$ cat config.mk
export PLATFORM = asap7
export DESIGN_NAME = slow_clk_pwm
export DESIGN_NICKNAME = d
export VERILOG_FILES = /design/src/rtl/slow_clk_pwm.sv
export SDC_FILE = /design/constraint.sdc
export NUM_CORES = 1
export LEC_CHECK = 0
export ABC_CLOCK_PERIOD_IN_PS = 520
export BUFFER_PORTS_ARGS = -buffer_cell BUFx2_ASAP7_75t_R
export CAP_MARGIN = 20
export CELL_PAD_IN_SITES_DETAIL_PLACEMENT = 0
export CELL_PAD_IN_SITES_GLOBAL_PLACEMENT = 1
export CORE_MARGIN = 2
export CORE_UTILIZATION = 52
export CORNER = BC
export DETAILED_ROUTE_END_ITERATION = 10
export GPL_ROUTABILITY_DRIVEN = 0
export MAX_ROUTING_LAYER = M5
export PLACE_DENSITY_LB_ADDON = 0.1
export SYNTH_ARGS = -nofsm -noshare
export SYNTH_HDL_FRONTEND = slang
export SYNTH_SLANG_ARGS = --single-unit
$ cat constraint.sdc
# times in ps, capacitances in fF
create_clock -name clk_in -period 520 [get_ports clk_in]
set_input_delay 156 -clock clk_in [delete_from_list [all_inputs] [get_ports clk_in]]
set_output_delay 156 -clock clk_in [all_outputs]
set_load 5 [all_outputs]
$ cat src/rtl/slow_clk_pwm.sv
// slow_clk_pwm: synchronises a divided clock into one-cycle ticks that step a PWM whose duty
// is taken from a handshaked shadow register and applied only at period boundaries.
module slow_clk_pwm #(
  parameter int W = 8,
  parameter int PERIOD = 10,
  parameter logic [W-1:0] DUTY_RST = '0
) (
  input  logic         clk_in,
  input  logic         rst,
  input  logic         slow_clk,
  input  logic [W-1:0] duty_in,
  input  logic         duty_valid,
  output logic         duty_ready,
  output logic         tick,
  output logic         period_start,
  output logic         pwm_out
);
  localparam logic [W-1:0] LAST = W'(PERIOD - 1);
  logic sync1, sync2, prev, pending, wrap, take;
  logic [W-1:0] cnt, duty_act, shadow;
  assign wrap = tick && cnt == LAST;
  assign take = duty_valid && !pending;
  assign duty_ready = !pending;
  always_ff @(posedge clk_in or posedge rst)
    if (rst) begin
      sync1 <= 1'b0;
      sync2 <= 1'b0;
      prev <= 1'b0;
      tick <= 1'b0;
      period_start <= 1'b0;
      pwm_out <= 1'b0;
      cnt <= '0;
      duty_act <= DUTY_RST;
      shadow <= '0;
      pending <= 1'b0;
    end else begin
      sync1 <= slow_clk;
      sync2 <= sync1;
      prev <= sync2;
      tick <= sync2 & ~prev;
      period_start <= wrap;
      pwm_out <= cnt < duty_act;
      if (tick) cnt <= wrap ? '0 : cnt + 1'b1;
      if (wrap && pending) duty_act <= shadow;
      if (take) shadow <= duty_in;
      // take only fires while empty, so it never collides with a consuming wrap
      pending <= take | (pending & ~wrap);
    end
endmodule
$ cat asap7_excerpts/config.mk
# Some lines of asap7/config.mk
# The design's config.mk overrides what is set with ?=.
export DONT_USE_CELLS          = *x1p*_ASAP7* *xp*_ASAP7*
export DONT_USE_CELLS          += SDF* ICG*
export IO_PLACER_H             ?= M4
export IO_PLACER_V             ?= M5
export PLACE_DENSITY ?= 0.60
export MIN_ROUTING_LAYER       ?= M2
export MIN_CLK_ROUTING_LAYER   ?= M4
export MAX_ROUTING_LAYER       ?= M7
$ cat asap7_excerpts/tech.lef
# Some lines of asap7/lef/asap7_tech_1x_201209.lef
LAYER M1
  TYPE ROUTING ;
  DIRECTION VERTICAL ;
  PITCH 0.036 ;
  WIDTH 0.018 ;
END M1
LAYER M2
  TYPE ROUTING ;
  DIRECTION HORIZONTAL ;
  WIDTH 0.018 ;
  PITCH 0.045 0.036 ;
END M2
LAYER M3
  TYPE ROUTING ;
  DIRECTION VERTICAL ;
  PITCH 0.036 ;
  WIDTH 0.018 ;
END M3
LAYER M4
  TYPE ROUTING ;
  DIRECTION HORIZONTAL ;
  PITCH 0.048 ;
  WIDTH 0.024 ;
END M4
LAYER M5
  TYPE ROUTING ;
  DIRECTION VERTICAL ;
  PITCH 0.048 ;
  WIDTH 0.024 ;
END M5
LAYER M6
  TYPE ROUTING ;
  DIRECTION HORIZONTAL ;
  PITCH 0.064 ;
  WIDTH 0.032 ;
END M6
LAYER M7
  TYPE ROUTING ;
  DIRECTION VERTICAL ;
  PITCH 0.064 ;
  WIDTH 0.032 ;
  TYPE ROUTING ;
  DIRECTION VERTICAL ;
END M7
# Some lines of asap7/lef/asap7sc7p5t_28_R_1x_220121a.lef
SITE asap7sc7p5t
  CLASS CORE ;
  SIZE 0.054 BY 0.270 ;
END asap7sc7p5t
$ cat asap7_excerpts/setRC.tcl
# Some lines of asap7/setRC.tcl
# kohm/um and fF/um, for estimates until the routed wires are extracted.
set_layer_rc -layer M2 -resistance 4.62311E-02 -capacitance 1.84542E-01
set_layer_rc -layer M3 -resistance 3.63251E-02 -capacitance 1.53955E-01
set_layer_rc -layer M4 -resistance 2.03083E-02 -capacitance 1.89434E-01
set_layer_rc -layer M5 -resistance 1.93005E-02 -capacitance 1.71593E-01
set_layer_rc -layer M6 -resistance 1.18619E-02 -capacitance 1.76146E-01
set_layer_rc -layer M7 -resistance 1.25311E-02 -capacitance 1.47030E-01
set_wire_rc -signal -resistance 3.23151E-02 -capacitance 1.73323E-01
set_wire_rc -clock -resistance 5.13971E-02 -capacitance 1.44549E-01
$ cat asap7_excerpts/cells.lib
/* An excerpt, not the whole library; the values are those that the flow read. It holds, for a
   selection of cell families, the type with the most total area after synthesis of the first run.
   Some cells of the worst setup path after synthesis of the first run are included. Delay tables
   are given for some arcs of that path, cut to the rows and columns near its slews and loads. Where
   several tables fit an arc's edges, the slowest sets its delay; tables that set no delay on this
   path are left out. The other tables are samples, cut to their first index points. Units and
   nominal conditions, the same in each file, are given once. Other cells, attributes and tables are
   omitted. */
/* asap7/lib/NLDM/asap7sc7p5t_INVBUF_RVT_FF_nldm_220122.lib.gz */
library (asap7sc7p5t_INVBUF_RVT_FF_nldm_211120) {
  delay_model : table_lookup;
  capacitive_load_unit (1,ff);
  leakage_power_unit : "1pW";
  time_unit : "1ps";
  voltage_unit : "1V";
  input_threshold_pct_fall : 50;
  input_threshold_pct_rise : 50;
  nom_temperature : 0;
  nom_voltage : 0.77;
  output_threshold_pct_fall : 50;
  output_threshold_pct_rise : 50;
  slew_lower_threshold_pct_fall : 10;
  slew_lower_threshold_pct_rise : 10;
  slew_upper_threshold_pct_fall : 90;
  slew_upper_threshold_pct_rise : 90;
  operating_conditions (PVT_0P77V_0C) {
    process : 1;
    temperature : 0;
    voltage : 0.77;
  }
  lu_table_template (delay_template_7x7_x1) {
    variable_1 : input_net_transition;
    variable_2 : total_output_net_capacitance;
  }
  cell (BUFx2_ASAP7_75t_R) {
    area : 0.0729;
    pin (Y) {
      direction : output;
      function : "A";
      max_capacitance : 92.16;
      timing () {
        related_pin : "A";
        timing_sense : positive_unate;
        timing_type : combinational;
        cell_fall (delay_template_7x7_x1) {
          index_1 ("20, 40, 80");
          index_2 ("5.76, 11.52");
          values ( \
            "24.1683, 31.066", \
            "29.1814, 36.1697", \
            "36.0939, 43.2757" \
          );
        }
      }
    }
    pin (A) {
      direction : input;
      capacitance : 0.577042;
    }
  }
  cell (INVx1_ASAP7_75t_R) {
    area : 0.04374;
    leakage_power () {
      value : 32.6162;
    }
    pin (Y) {
      direction : output;
      function : "!A";
      max_capacitance : 46.08;
    }
    pin (A) {
      direction : input;
      capacitance : 0.683716;
    }
  }
}
/* asap7/lib/NLDM/asap7sc7p5t_OA_RVT_FF_nldm_211120.lib.gz */
library (asap7sc7p5t_OA_RVT_FF_nldm_211120) {
  lu_table_template (delay_template_7x7_x1) {
    variable_1 : input_net_transition;
    variable_2 : total_output_net_capacitance;
  }
  cell (OA21x2_ASAP7_75t_R) {
    area : 0.10206;
    leakage_power () {
      value : 118.393;
    }
    pin (Y) {
      direction : output;
      function : "(A1 * B) + (A2 * B)";
      max_capacitance : 92.16;
      timing () {
        related_pin : "B";
        timing_sense : positive_unate;
        timing_type : combinational;
        when : "(A1 * !A2)";
        cell_rise (delay_template_7x7_x1) {
          index_1 ("5, 10, 20, 40");
          index_2 ("1.44, 2.88, 5.76");
          values ( \
            "16.2206, 18.7715, 23.1502", \
            "17.1387, 19.688, 24.067", \
            "18.9316, 21.4773, 25.8598", \
            "21.713, 24.3251, 28.7729" \
          );
        }
      }
    }
    pin (A1) {
      direction : input;
      capacitance : 0.618357;
    }
    pin (A2) {
      direction : input;
      capacitance : 0.64849;
    }
    pin (B) {
      direction : input;
      capacitance : 0.636321;
    }
  }
}
/* asap7/lib/NLDM/asap7sc7p5t_SIMPLE_RVT_FF_nldm_211120.lib.gz */
library (asap7sc7p5t_SIMPLE_RVT_FF_nldm_250407) {
  lu_table_template (delay_template_7x7) {
    variable_1 : input_net_transition;
    variable_2 : total_output_net_capacitance;
  }
  cell (NAND2x1_ASAP7_75t_R) {
    area : 0.08748;
    cell_leakage_power : 73.0228;
    leakage_power () {
      value : 73.0228;
    }
    pin (Y) {
      direction : output;
      function : "(!A) + (!B)";
      max_capacitance : 46.08;
      timing () {
        related_pin : "B";
        timing_sense : negative_unate;
        timing_type : combinational;
        cell_rise (delay_template_7x7) {
          index_1 ("10, 20, 40");
          index_2 ("0.72, 1.44");
          values ( \
            "7.80387, 9.91639", \
            "10.0462, 12.84", \
            "13.3297, 16.99" \
          );
        }
        cell_fall (delay_template_7x7) {
          index_1 ("5, 10, 20");
          index_2 ("5.76, 11.52");
          values ( \
            "15.401, 26.994", \
            "16.9149, 28.5445", \
            "19.9753, 31.6101" \
          );
        }
      }
    }
    pin (A) {
      direction : input;
      capacitance : 1.07898;
    }
    pin (B) {
      direction : input;
      capacitance : 1.08055;
    }
  }
  cell (XOR2x2_ASAP7_75t_R) {
    area : 0.16038;
    cell_leakage_power : 157.72;
    leakage_power () {
      value : 157.72;
    }
    pin (Y) {
      direction : output;
      function : "(A * !B) + (!A * B)";
      max_capacitance : 92.16;
    }
    pin (A) {
      direction : input;
      capacitance : 0.995826;
    }
    pin (B) {
      direction : input;
      capacitance : 1.08174;
    }
  }
}
/* asap7/lib/NLDM/asap7sc7p5t_SEQ_RVT_FF_nldm_220123.lib */
library (asap7sc7p5t_SEQ_RVT_FF_nldm_220123) {
  power_lut_template (passive_power_template_7x1) {
    variable_1 : input_transition_time;
  }
  cell (DFFASRHQNx1_ASAP7_75t_R) {
    area : 0.37908;
    leakage_power () {
      value : 190.671;
    }
    pin (QN) {
      direction : output;
      function : "IQN";
      max_capacitance : 46.08;
    }
    pin (CLK) {
      direction : input;
      capacitance : 0.503152;
      internal_power () {
        when : "(!D * !RESETN * !SETN * !QN)";
        rise_power (passive_power_template_7x1) {
          index_1 ("5, 10");
          values ( \
            "0.3345, 0.32966" \
          );
        }
      }
    }
    pin (D) {
      direction : input;
      capacitance : 0.623429;
    }
    pin (RESETN) {
      direction : input;
      capacitance : 0.802909;
    }
    pin (SETN) {
      direction : input;
      capacitance : 1.16446;
    }
    ff (IQN,IQNN) {
      clear : "!SETN";
      clocked_on : "CLK";
      next_state : "!D";
      preset : "!RESETN";
    }
  }
}
# Word level (Yosys, flattened, before mapping)
# Cells that the tools add are included.
[word_totals]
reg_bits = 31
out_inout_bits = 4
word_cells = 23
[op_classes]
n_mux = 1
bitwise = 5
n_reduce_logical = 4
n_addsub = 1
n_lt_le_gt_ge = 1
eq_ne = 1
[op_table]
columns = ["operator", "count"]
rows = [
  ["adder 8 x 1 -> 8 bit (second input constant)", 1],
  ["== test 8 x 4 -> 1 bit (second input constant)", 1],
  ["< comparator 8 bit", 1],
  ["two-way mux 8 bit", 1],
  ["logical AND 1 bit", 3],
  ["bitwise AND 1 bit", 2],
  ["NOT 1 bit", 2],
  ["zero test 1 bit", 1],
  ["OR 1 bit", 1],
]

# Longest topological paths before layout
# Gate-level depths: netlist of the first run.
[depth]
ltp_word = 5
ltp_mapped = 6
mapped_depth_nobuf = 4

# Worst setup path after synthesis of the first run
# Ideal clock, no wire load.
[synth_path]
path_type = "input to register"
startpoint = "in duty_valid"
endpoint = "reg shadow[0]"
arrival_ps = 229.6
path_stages = 4
required_time_ps = 505.3
setup_time_ps = 14.7
slack_ps = 275.7
path_cell_list = "NAND2x1 BUFx2 NAND2x1 OA21x2"
[synth_between]
elab_chain_cells = 1
[synth_rtl]
columns = ["item", "line", "text"]
rows = [
  ["from (decl)", "12", "input logic duty_valid,"],
  ["logical AND 1 bit", "22", "assign take = duty_valid && !pending;"],
  ["to (signal assigned)", "45", "if (take) shadow <= duty_in;"],
  ["to (decl)", "20", "logic [W-1:0] cnt, duty_act, shadow;"],
]
# No other way between the ends.
# A chain may end at the register's enable or synchronous reset.

# Worst setup path after layout of the first run
[layout_path]
startpoint = "reg tick"
endpoint = "out tick"
[layout_lines]
columns = ["item", "line", "text"]
rows = [
  ["from (decl)", "14", "output logic tick,"],
  ["from (signal assigned)", "40", "tick <= sync2 & ~prev;"],
]
# No word-level cell between the ends.

# Cells and area after synthesis of the first run, for the excerpt's cell types
[synth_cell_usage]
columns = ["lib_cell", "count", "total_area_um2"]
rows = [
  ["DFFASRHQNx1", 31, 11.751],
  ["NAND2x1", 19, 1.662],
  ["OA21x2", 16, 1.633],
  ["INVx1", 19, 0.831],
  ["XOR2x2", 5, 0.802],
  ["BUFx2", 4, 0.292],
  ["other types (25)", 40, 4.636],
  ["all cells", 134, 21.608],
]

# Slew, load and delay along the worst setup path after synthesis of the first run
# Ideal clock, no wire load.
[synth_path_start]
path_type = "input to register"
input_arrival_ps = 156.0
[synth_arcs]
columns = ["lib_cell", "pins", "edge_in_out", "input_slew_ps", "output_load_fF", "arc_delay_ps"]
rows = [
  ["NAND2x1", "B to Y", "rise to fall", 0.0, 7.06, 16.5],
  ["BUFx2", "A to Y", "fall to fall", 39.1, 7.35, 30.9],
  ["NAND2x1", "B to Y", "fall to rise", 21.9, 0.64, 10.0],
  ["OA21x2", "B to Y", "rise to rise", 12.9, 0.62, 16.2],
]
[synth_path_end]
arrival_ps = 229.6
required_time_ps = 505.3
slack_ps = 275.7

==> impl_metrics.toml, run 1 <==
[outcome]
outcome = "completed"

[hold_path]
whs_path_depth = 1
hold_path_end = "sync2"
min_path_type = "reg -> reg"
min_from = "sync1"

[layout]
drive_above_1_share = 0.350
synthToLayoutAreaGrowth_pct = 18.0
register_area_um2 = 11.8
nFillCells = 227
layout_common_cells = "DFFASRHQNx1 (31), TIEHIx1 (31), BUFx2 (21)"
multi_input_area_um2 = 8.34
fin_util = 0.644
antenna_cells = 0
fin_nets = 191

[cts]
cts_root_buf = "BUFx2"
clk_path_buf_depth = 2
ctsResizeCount = 0
clock-sinks = 31
tritoncts = "built"
clkTransAtPathRegs_ps = 20
post-cts-setup-buffers = 0
numCtsBuffers = 5
cts_max_level = 2
ctsHoldBuffers = 0
worstSkewPairLatency_ps = 36

[floorplan]
die_area_um2 = 109
floorplan.die.width_um = 10.4
die_h_um = 10.4
core_area_um2 = 39.6
io_pins = 16
core.rowCount = 23
start_util = 0.546

[global_route]
grt_max_degree = 32
overflow = 0
grt_pass1_wl_um = 536
track_usage = 0.0506
grt_pass1_vias = 1193

[synth]
yosys_warnings = 1
synth-seq-cells = 31
synth.distinct_cells = 31
ys_seq_area_frac = 0.544
yosysTopAreaCell = "DFFASRHQNx1"
synth.area.top_cells = "DFFASRHQNx1 (54%), NAND2x1 (7.7%), OA21x2 (7.6%), INVx1 (3.8%), XOR2x2 (3.7%)"
synth.avg_cell_area_um2 = 0.161
synth_area_um2 = 21.6
synth_top_area_share = 0.544
syn_inst = 134

[sta]
clock_skew_ps = 2.53
hold_viol = 0
rsz0062_at_grt = "false"
worst_pin_slew_ps = 179
relSlewSlack = 0.439
fin_crit_ps = 279
period_share = 0.537
finalSetupViolCount = 0
clock.fmax_mhz = 3580
slew_violations = 0
setup_tns_ps = 0

[power_and_ir_drop]
power.density_nw_per_um2 = 9630
leakagePower_uw = 0.0119
power.switching_uw = 78.8
p_comb_frac = 0.278
sequentialPowerShare = 0.470
clockPowerShare = 0.251
internal_power_uw = 167
peakVddDrop_mv = 2.90
switching_share = 0.321

[critical_path]
end_kind = "primary output"
ff2ff_path_depth = 4
worstReg2RegEnd = "cnt[7]"
cp.arrival_ps = 123
r2r-start = "cnt[1]"
worst_ep_required_time_ps = 364
reg2reg_slack_ps = 322
crit_type = "reg -> out"
path_max_fanout = 5
worst_setup_path_start_kind = "flip-flop"

[detailed_routing]
wl_per_cell_um = 1.41
final_antenna_net_count = 0
drt_pre_antenna_iters = 2
viasPerCell = 5.36
vias = 1212
drtIter0Drc = 14
wirelength_um = 318
drc_errors = 0

[place]
dp_hpwl_um = 245
io_buffers = 15

[run]
max_cap_viol_count = 0
[routing by layer]
metal | GRT usage | up-vias | wire length [µm]
M1 | - | 489 | -
M2 | 0.0741 | 684 | 118
M3 | 0.0754 | 31 | 159
M4 | 0.0273 | 8 | 31
M5 | 0.0142 | 0 | 9
M6 | - | 0 | 0
M7 | - | - | 0
[cell families (layout without fill, tap and decap cells)]
| group | count (synthesis) | in the layout | synth area share |
|---|---|---|---|
| other cells | 1 | 31 | 0.00202 |
| compound gates | 29 | 29 | 0.150 |
| buf+inv | 26 | 42 | 0.0682 |
| flops | 31 | 31 | 0.544 |
| fa+ha+maj | 1 | 1 | 0.00607 |
| simple gates | 39 | 39 | 0.177 |
| xor+xnor | 7 | 7 | 0.0520 |
[worst max-delay path, cell delays in order, from the launching register on]
cell         delay [ps]
DFFASRHQNx1          56
INVx1                10
BUFx2                20
[area by class of cell]
class | instances | share of cell area
flip-flops and latches | 31 | 0.461
multi-input cells | 76 | 0.327
tie cells | 31 | 0.0532
well taps | 46 | 0.0526
repair buffers | 15 | 0.0429
inverters | 19 | 0.0326
clock buffers | 8 | 0.0309
[worst max path at each step]
stage	from	endpoint	slack [ps]	cells past startpoint
2_1_floorplan	duty_valid	shadow[0]	276	4
4_1_cts	tick	tick	240	2
5_1_grt	tick	tick	234	2
6_report	tick	tick	241	2
3_5_place_dp	duty_valid	shadow[3]	261	3
3_3_place_gp	duty_valid	shadow[3]	264	3
[per-stage QoR]
stage	area [µm²]	std cells	setup slack (ps)	hold WS [ps]	power, µW
3_5_place_dp	24.7	218	261	31.7	187
3_3_place_gp	24.7	218	264	31.2	185
5_1_grt	25.5	226	234	33.6	254
4_1_cts	25.5	226	240	31.9	247
6_report	25.5	226	241	31.7	245
2_1_floorplan	22.9	164	276	30.8	183
[cell usage after synthesis]
cell type and n:
AO221x1 2, MAJx2 1, XOR2x2 5, NAND2x1 19, AO22x1 1, AND3x1 3, OR3x4 1, BUFx3 1
OA22x2 1, INVx1 19, OA21x2 16, AOI21x1 2, XNOR2x2 2, AO21x1 1, BUFx2 4, AOI22x1 1
AND2x2 5, OR2x2 3, AND5x2 1, OA211x2 2, TIEHIx1 1, OR5x1 1, AND4x1 1, OR4x2 1
NAND3x1 1, DFFASRHQNx1 31, BUFx6f 1, OAI21x1 3, BUFx4f 1, NOR2x1 1, OR3x2 2
[power groups by stage]
stage | Sequential (µW) | Clock (µW) | Combinational, µW
floorplan | 107 | 0 | 76.3
global placement | 118 | 0 | 67.6
CTS | 116 | 62.2 | 68.7
finish | 115 | 61.7 | 68.3
global route | 117 | 65.5 | 71.5
detailed placement | 118 | 0 | 68.6
[sequential cells by signal, summed over array words and instances, names as in the netlist]
| register | count |
|---|---|
| cnt | 8 |
| duty_act | 8 |
| pending | 1 |
| period_start | 1 |
| prev | 1 |
| pwm_out | 1 |
| shadow | 8 |
| sync1 | 1 |
| sync2 | 1 |
| tick | 1 |
(Power assumes the default switching activity.)
==> inputs of run 2 (changes only) <==
--- a/config.mk
+++ b/config.mk
@@ -5,13 +5,13 @@
 export SDC_FILE = /design/constraint.sdc
 export NUM_CORES = 1
 export LEC_CHECK = 0
-export ABC_CLOCK_PERIOD_IN_PS = 520
+export ABC_CLOCK_PERIOD_IN_PS = 270
 export BUFFER_PORTS_ARGS = -buffer_cell BUFx2_ASAP7_75t_R
 export CAP_MARGIN = 20
 export CELL_PAD_IN_SITES_DETAIL_PLACEMENT = 0
 export CELL_PAD_IN_SITES_GLOBAL_PLACEMENT = 1
 export CORE_MARGIN = 2
-export CORE_UTILIZATION = 52
+export CORE_UTILIZATION = 48
 export CORNER = BC
 export DETAILED_ROUTE_END_ITERATION = 10
 export GPL_ROUTABILITY_DRIVEN = 0
==> constraint.sdc (replaced) <==
# times in ps, capacitances in fF
create_clock -name clk_in -period 270 [get_ports clk_in]
set_input_delay 81 -clock clk_in [delete_from_list [all_inputs] [get_ports clk_in]]
set_output_delay 81 -clock clk_in [all_outputs]
set_load 5 [all_outputs]
==> impl_metrics.toml, run 2 (same netlist as run 1, synthesis figures left out) <==
[sta]
relSlewSlack = 0.676
fin_crit_ps = 206
clock.fmax_mhz = 4860
worst_slack_ps = 64.3
finalSetupViolCount = 0
setup_tns_ps = 0
hold_viol = 0
clock_skew_ps = 3.46
period_share = 0.762
rsz0062_at_grt = "false"
slew_violations = 0
worst_pin_slew_ps = 104

[global_route]
grt_pass1_vias = 1182
grt_max_degree = 23
track_usage = 0.0486
overflow = 0
grt_pass1_wl_um = 536

[critical_path]
path_buf_inv = 2
reg2reg_slack_ps = 74
path_cells = "INVx1 -> BUFx2"
worst_ep_required_time_ps = 189
crit_slowest_cell = "DFFASRHQNx1"
ff2ff_path_depth = 4
cpPeakStageDelay_ps = 57
worstReg2RegEnd = "cnt[7]"
r2r-start = "cnt[1]"
worstSetupStartpoint = "tick"
path_delay_family = "flip-flops"
end_kind = "primary output"
crit_type = "reg -> out"
worst_setup_path_start_kind = "flip-flop"
cp.arrival_ps = 125
path_max_fanout = 5

[floorplan]
die_h_um = 10.7
core.rowCount = 24
io_pins = 16
core_area_um2 = 43.0
floorplan.die.width_um = 10.7
die_area_um2 = 115
start_util = 0.502

[power_and_ir_drop]
clockPowerShare = 0.310
switching_share = 0.304
leakagePower_uw = 0.0123
p_total_uw = 514
internal_power_uw = 358
power.switching_uw = 156
p_comb_frac = 0.259
power.density_nw_per_um2 = 19800
sequentialPowerShare = 0.431
peakVddDrop_mv = 3.38

[layout]
layout_common_cells = "DFFASRHQNx1 (31), TIEHIx1 (31), BUFx2 (20)"
multi_input_area_um2 = 8.34
fin_nets = 192
nFillCells = 239
synthToLayoutAreaGrowth_pct = 20.0
reg_top3 = "cnt (8), duty_act (8), shadow (8)"
register_area_um2 = 11.8
antenna_cells = 0
drive_above_1_share = 0.354

[cts]
ctsHoldBuffers = 0
clkTransAtPathRegs_ps = 23
post-cts-setup-buffers = 0
ctsResizeCount = 0
tritoncts = "built"
cts_max_level = 2
cts_root_buf = "BUFx2"
worstSkewPairLatency_ps = 37
clock-sinks = 31
clk_path_buf_depth = 2
numCtsBuffers = 5

[detailed_routing]
vias = 1267
drt_pre_antenna_iters = 2
drc_errors = 0
wl_m4_um = 30
final_antenna_net_count = 0
wl_per_cell_um = 1.35
routed-wl-m3_um = 149
wirelength_um = 310
drtIter0Drc = 27
m2_length_um = 120
viasPerCell = 5.53

[hold_path]
hold_path_end = "sync2"
min_from = "sync1"
min_path_type = "reg -> reg"
whs_path_depth = 1

[run]
max_cap_viol_count = 0

[place]
dp_hpwl_um = 243
io_buffers = 15
dp_slack_ps = 77.6

[outcome]
outcome = "completed"
## run 2: cell count changes in the layout (fill, tap and decap cells not counted), sizes merged
cell  previous run  this run
BUF             23        24
## run 2: per-stage QoR
step	cell area [µm²]	util	instances	hold WS (ps)
2_1_floorplan	22.9	-	164	30.8
3_3_place_gp	24.9	0.578	221	30.9
3_5_place_dp	24.9	0.578	221	31.4
4_1_cts	25.9	0.602	229	31.7
5_1_grt	25.9	0.602	229	33.1
6_report	25.9	0.602	229	31.5
## run 2: final cells by class
cell class / instances / area share
clock buffers: 8 / 0.0411
tie cells: 31 / 0.0523
flip-flops and latches: 31 / 0.453
inverters: 19 / 0.0321
well taps: 48 / 0.0540
multi-input cells: 76 / 0.322
repair buffers: 16 / 0.0456
## run 2: worst max-delay path by stage
| stage | end | cells after the start | slack (ps) |
|---|---|---|---|
| 3_5_place_dp | cnt[7] | 4 | 78 |
| 5_1_grt | tick | 2 | 59 |
| 6_report | tick | 2 | 64 |
| 4_1_cts | tick | 2 | 64 |
| 3_3_place_gp | cnt[7] | 4 | 80 |
| 2_1_floorplan | cnt[7] | 5 | 85 |
## run 2: power groups by stage
stage / clock network [µW] / logic [µW] / registers (µW)
2_1_floorplan: 0 / 147 / 206
4_1_cts: 161 / 133 / 222
3_3_place_gp: 0 / 132 / 226
3_5_place_dp: 0 / 133 / 226
6_report: 160 / 133 / 221
5_1_grt: 166 / 140 / 224
## run 2: worst register-to-register path: stages (launching register included)
cell and delay [ps]:
DFFASRHQNx1 61, OR3x2 34, OR4x2 37, OR3x2 27
XOR2x2 25
## run 2: metal layers
metal,GRT usage,part of all wire
M2,0.0758,0.39
M3,0.0674,0.48
M4,0.0247,0.097
M5,0.0162,0.032
M6,-,0
M7,-,0
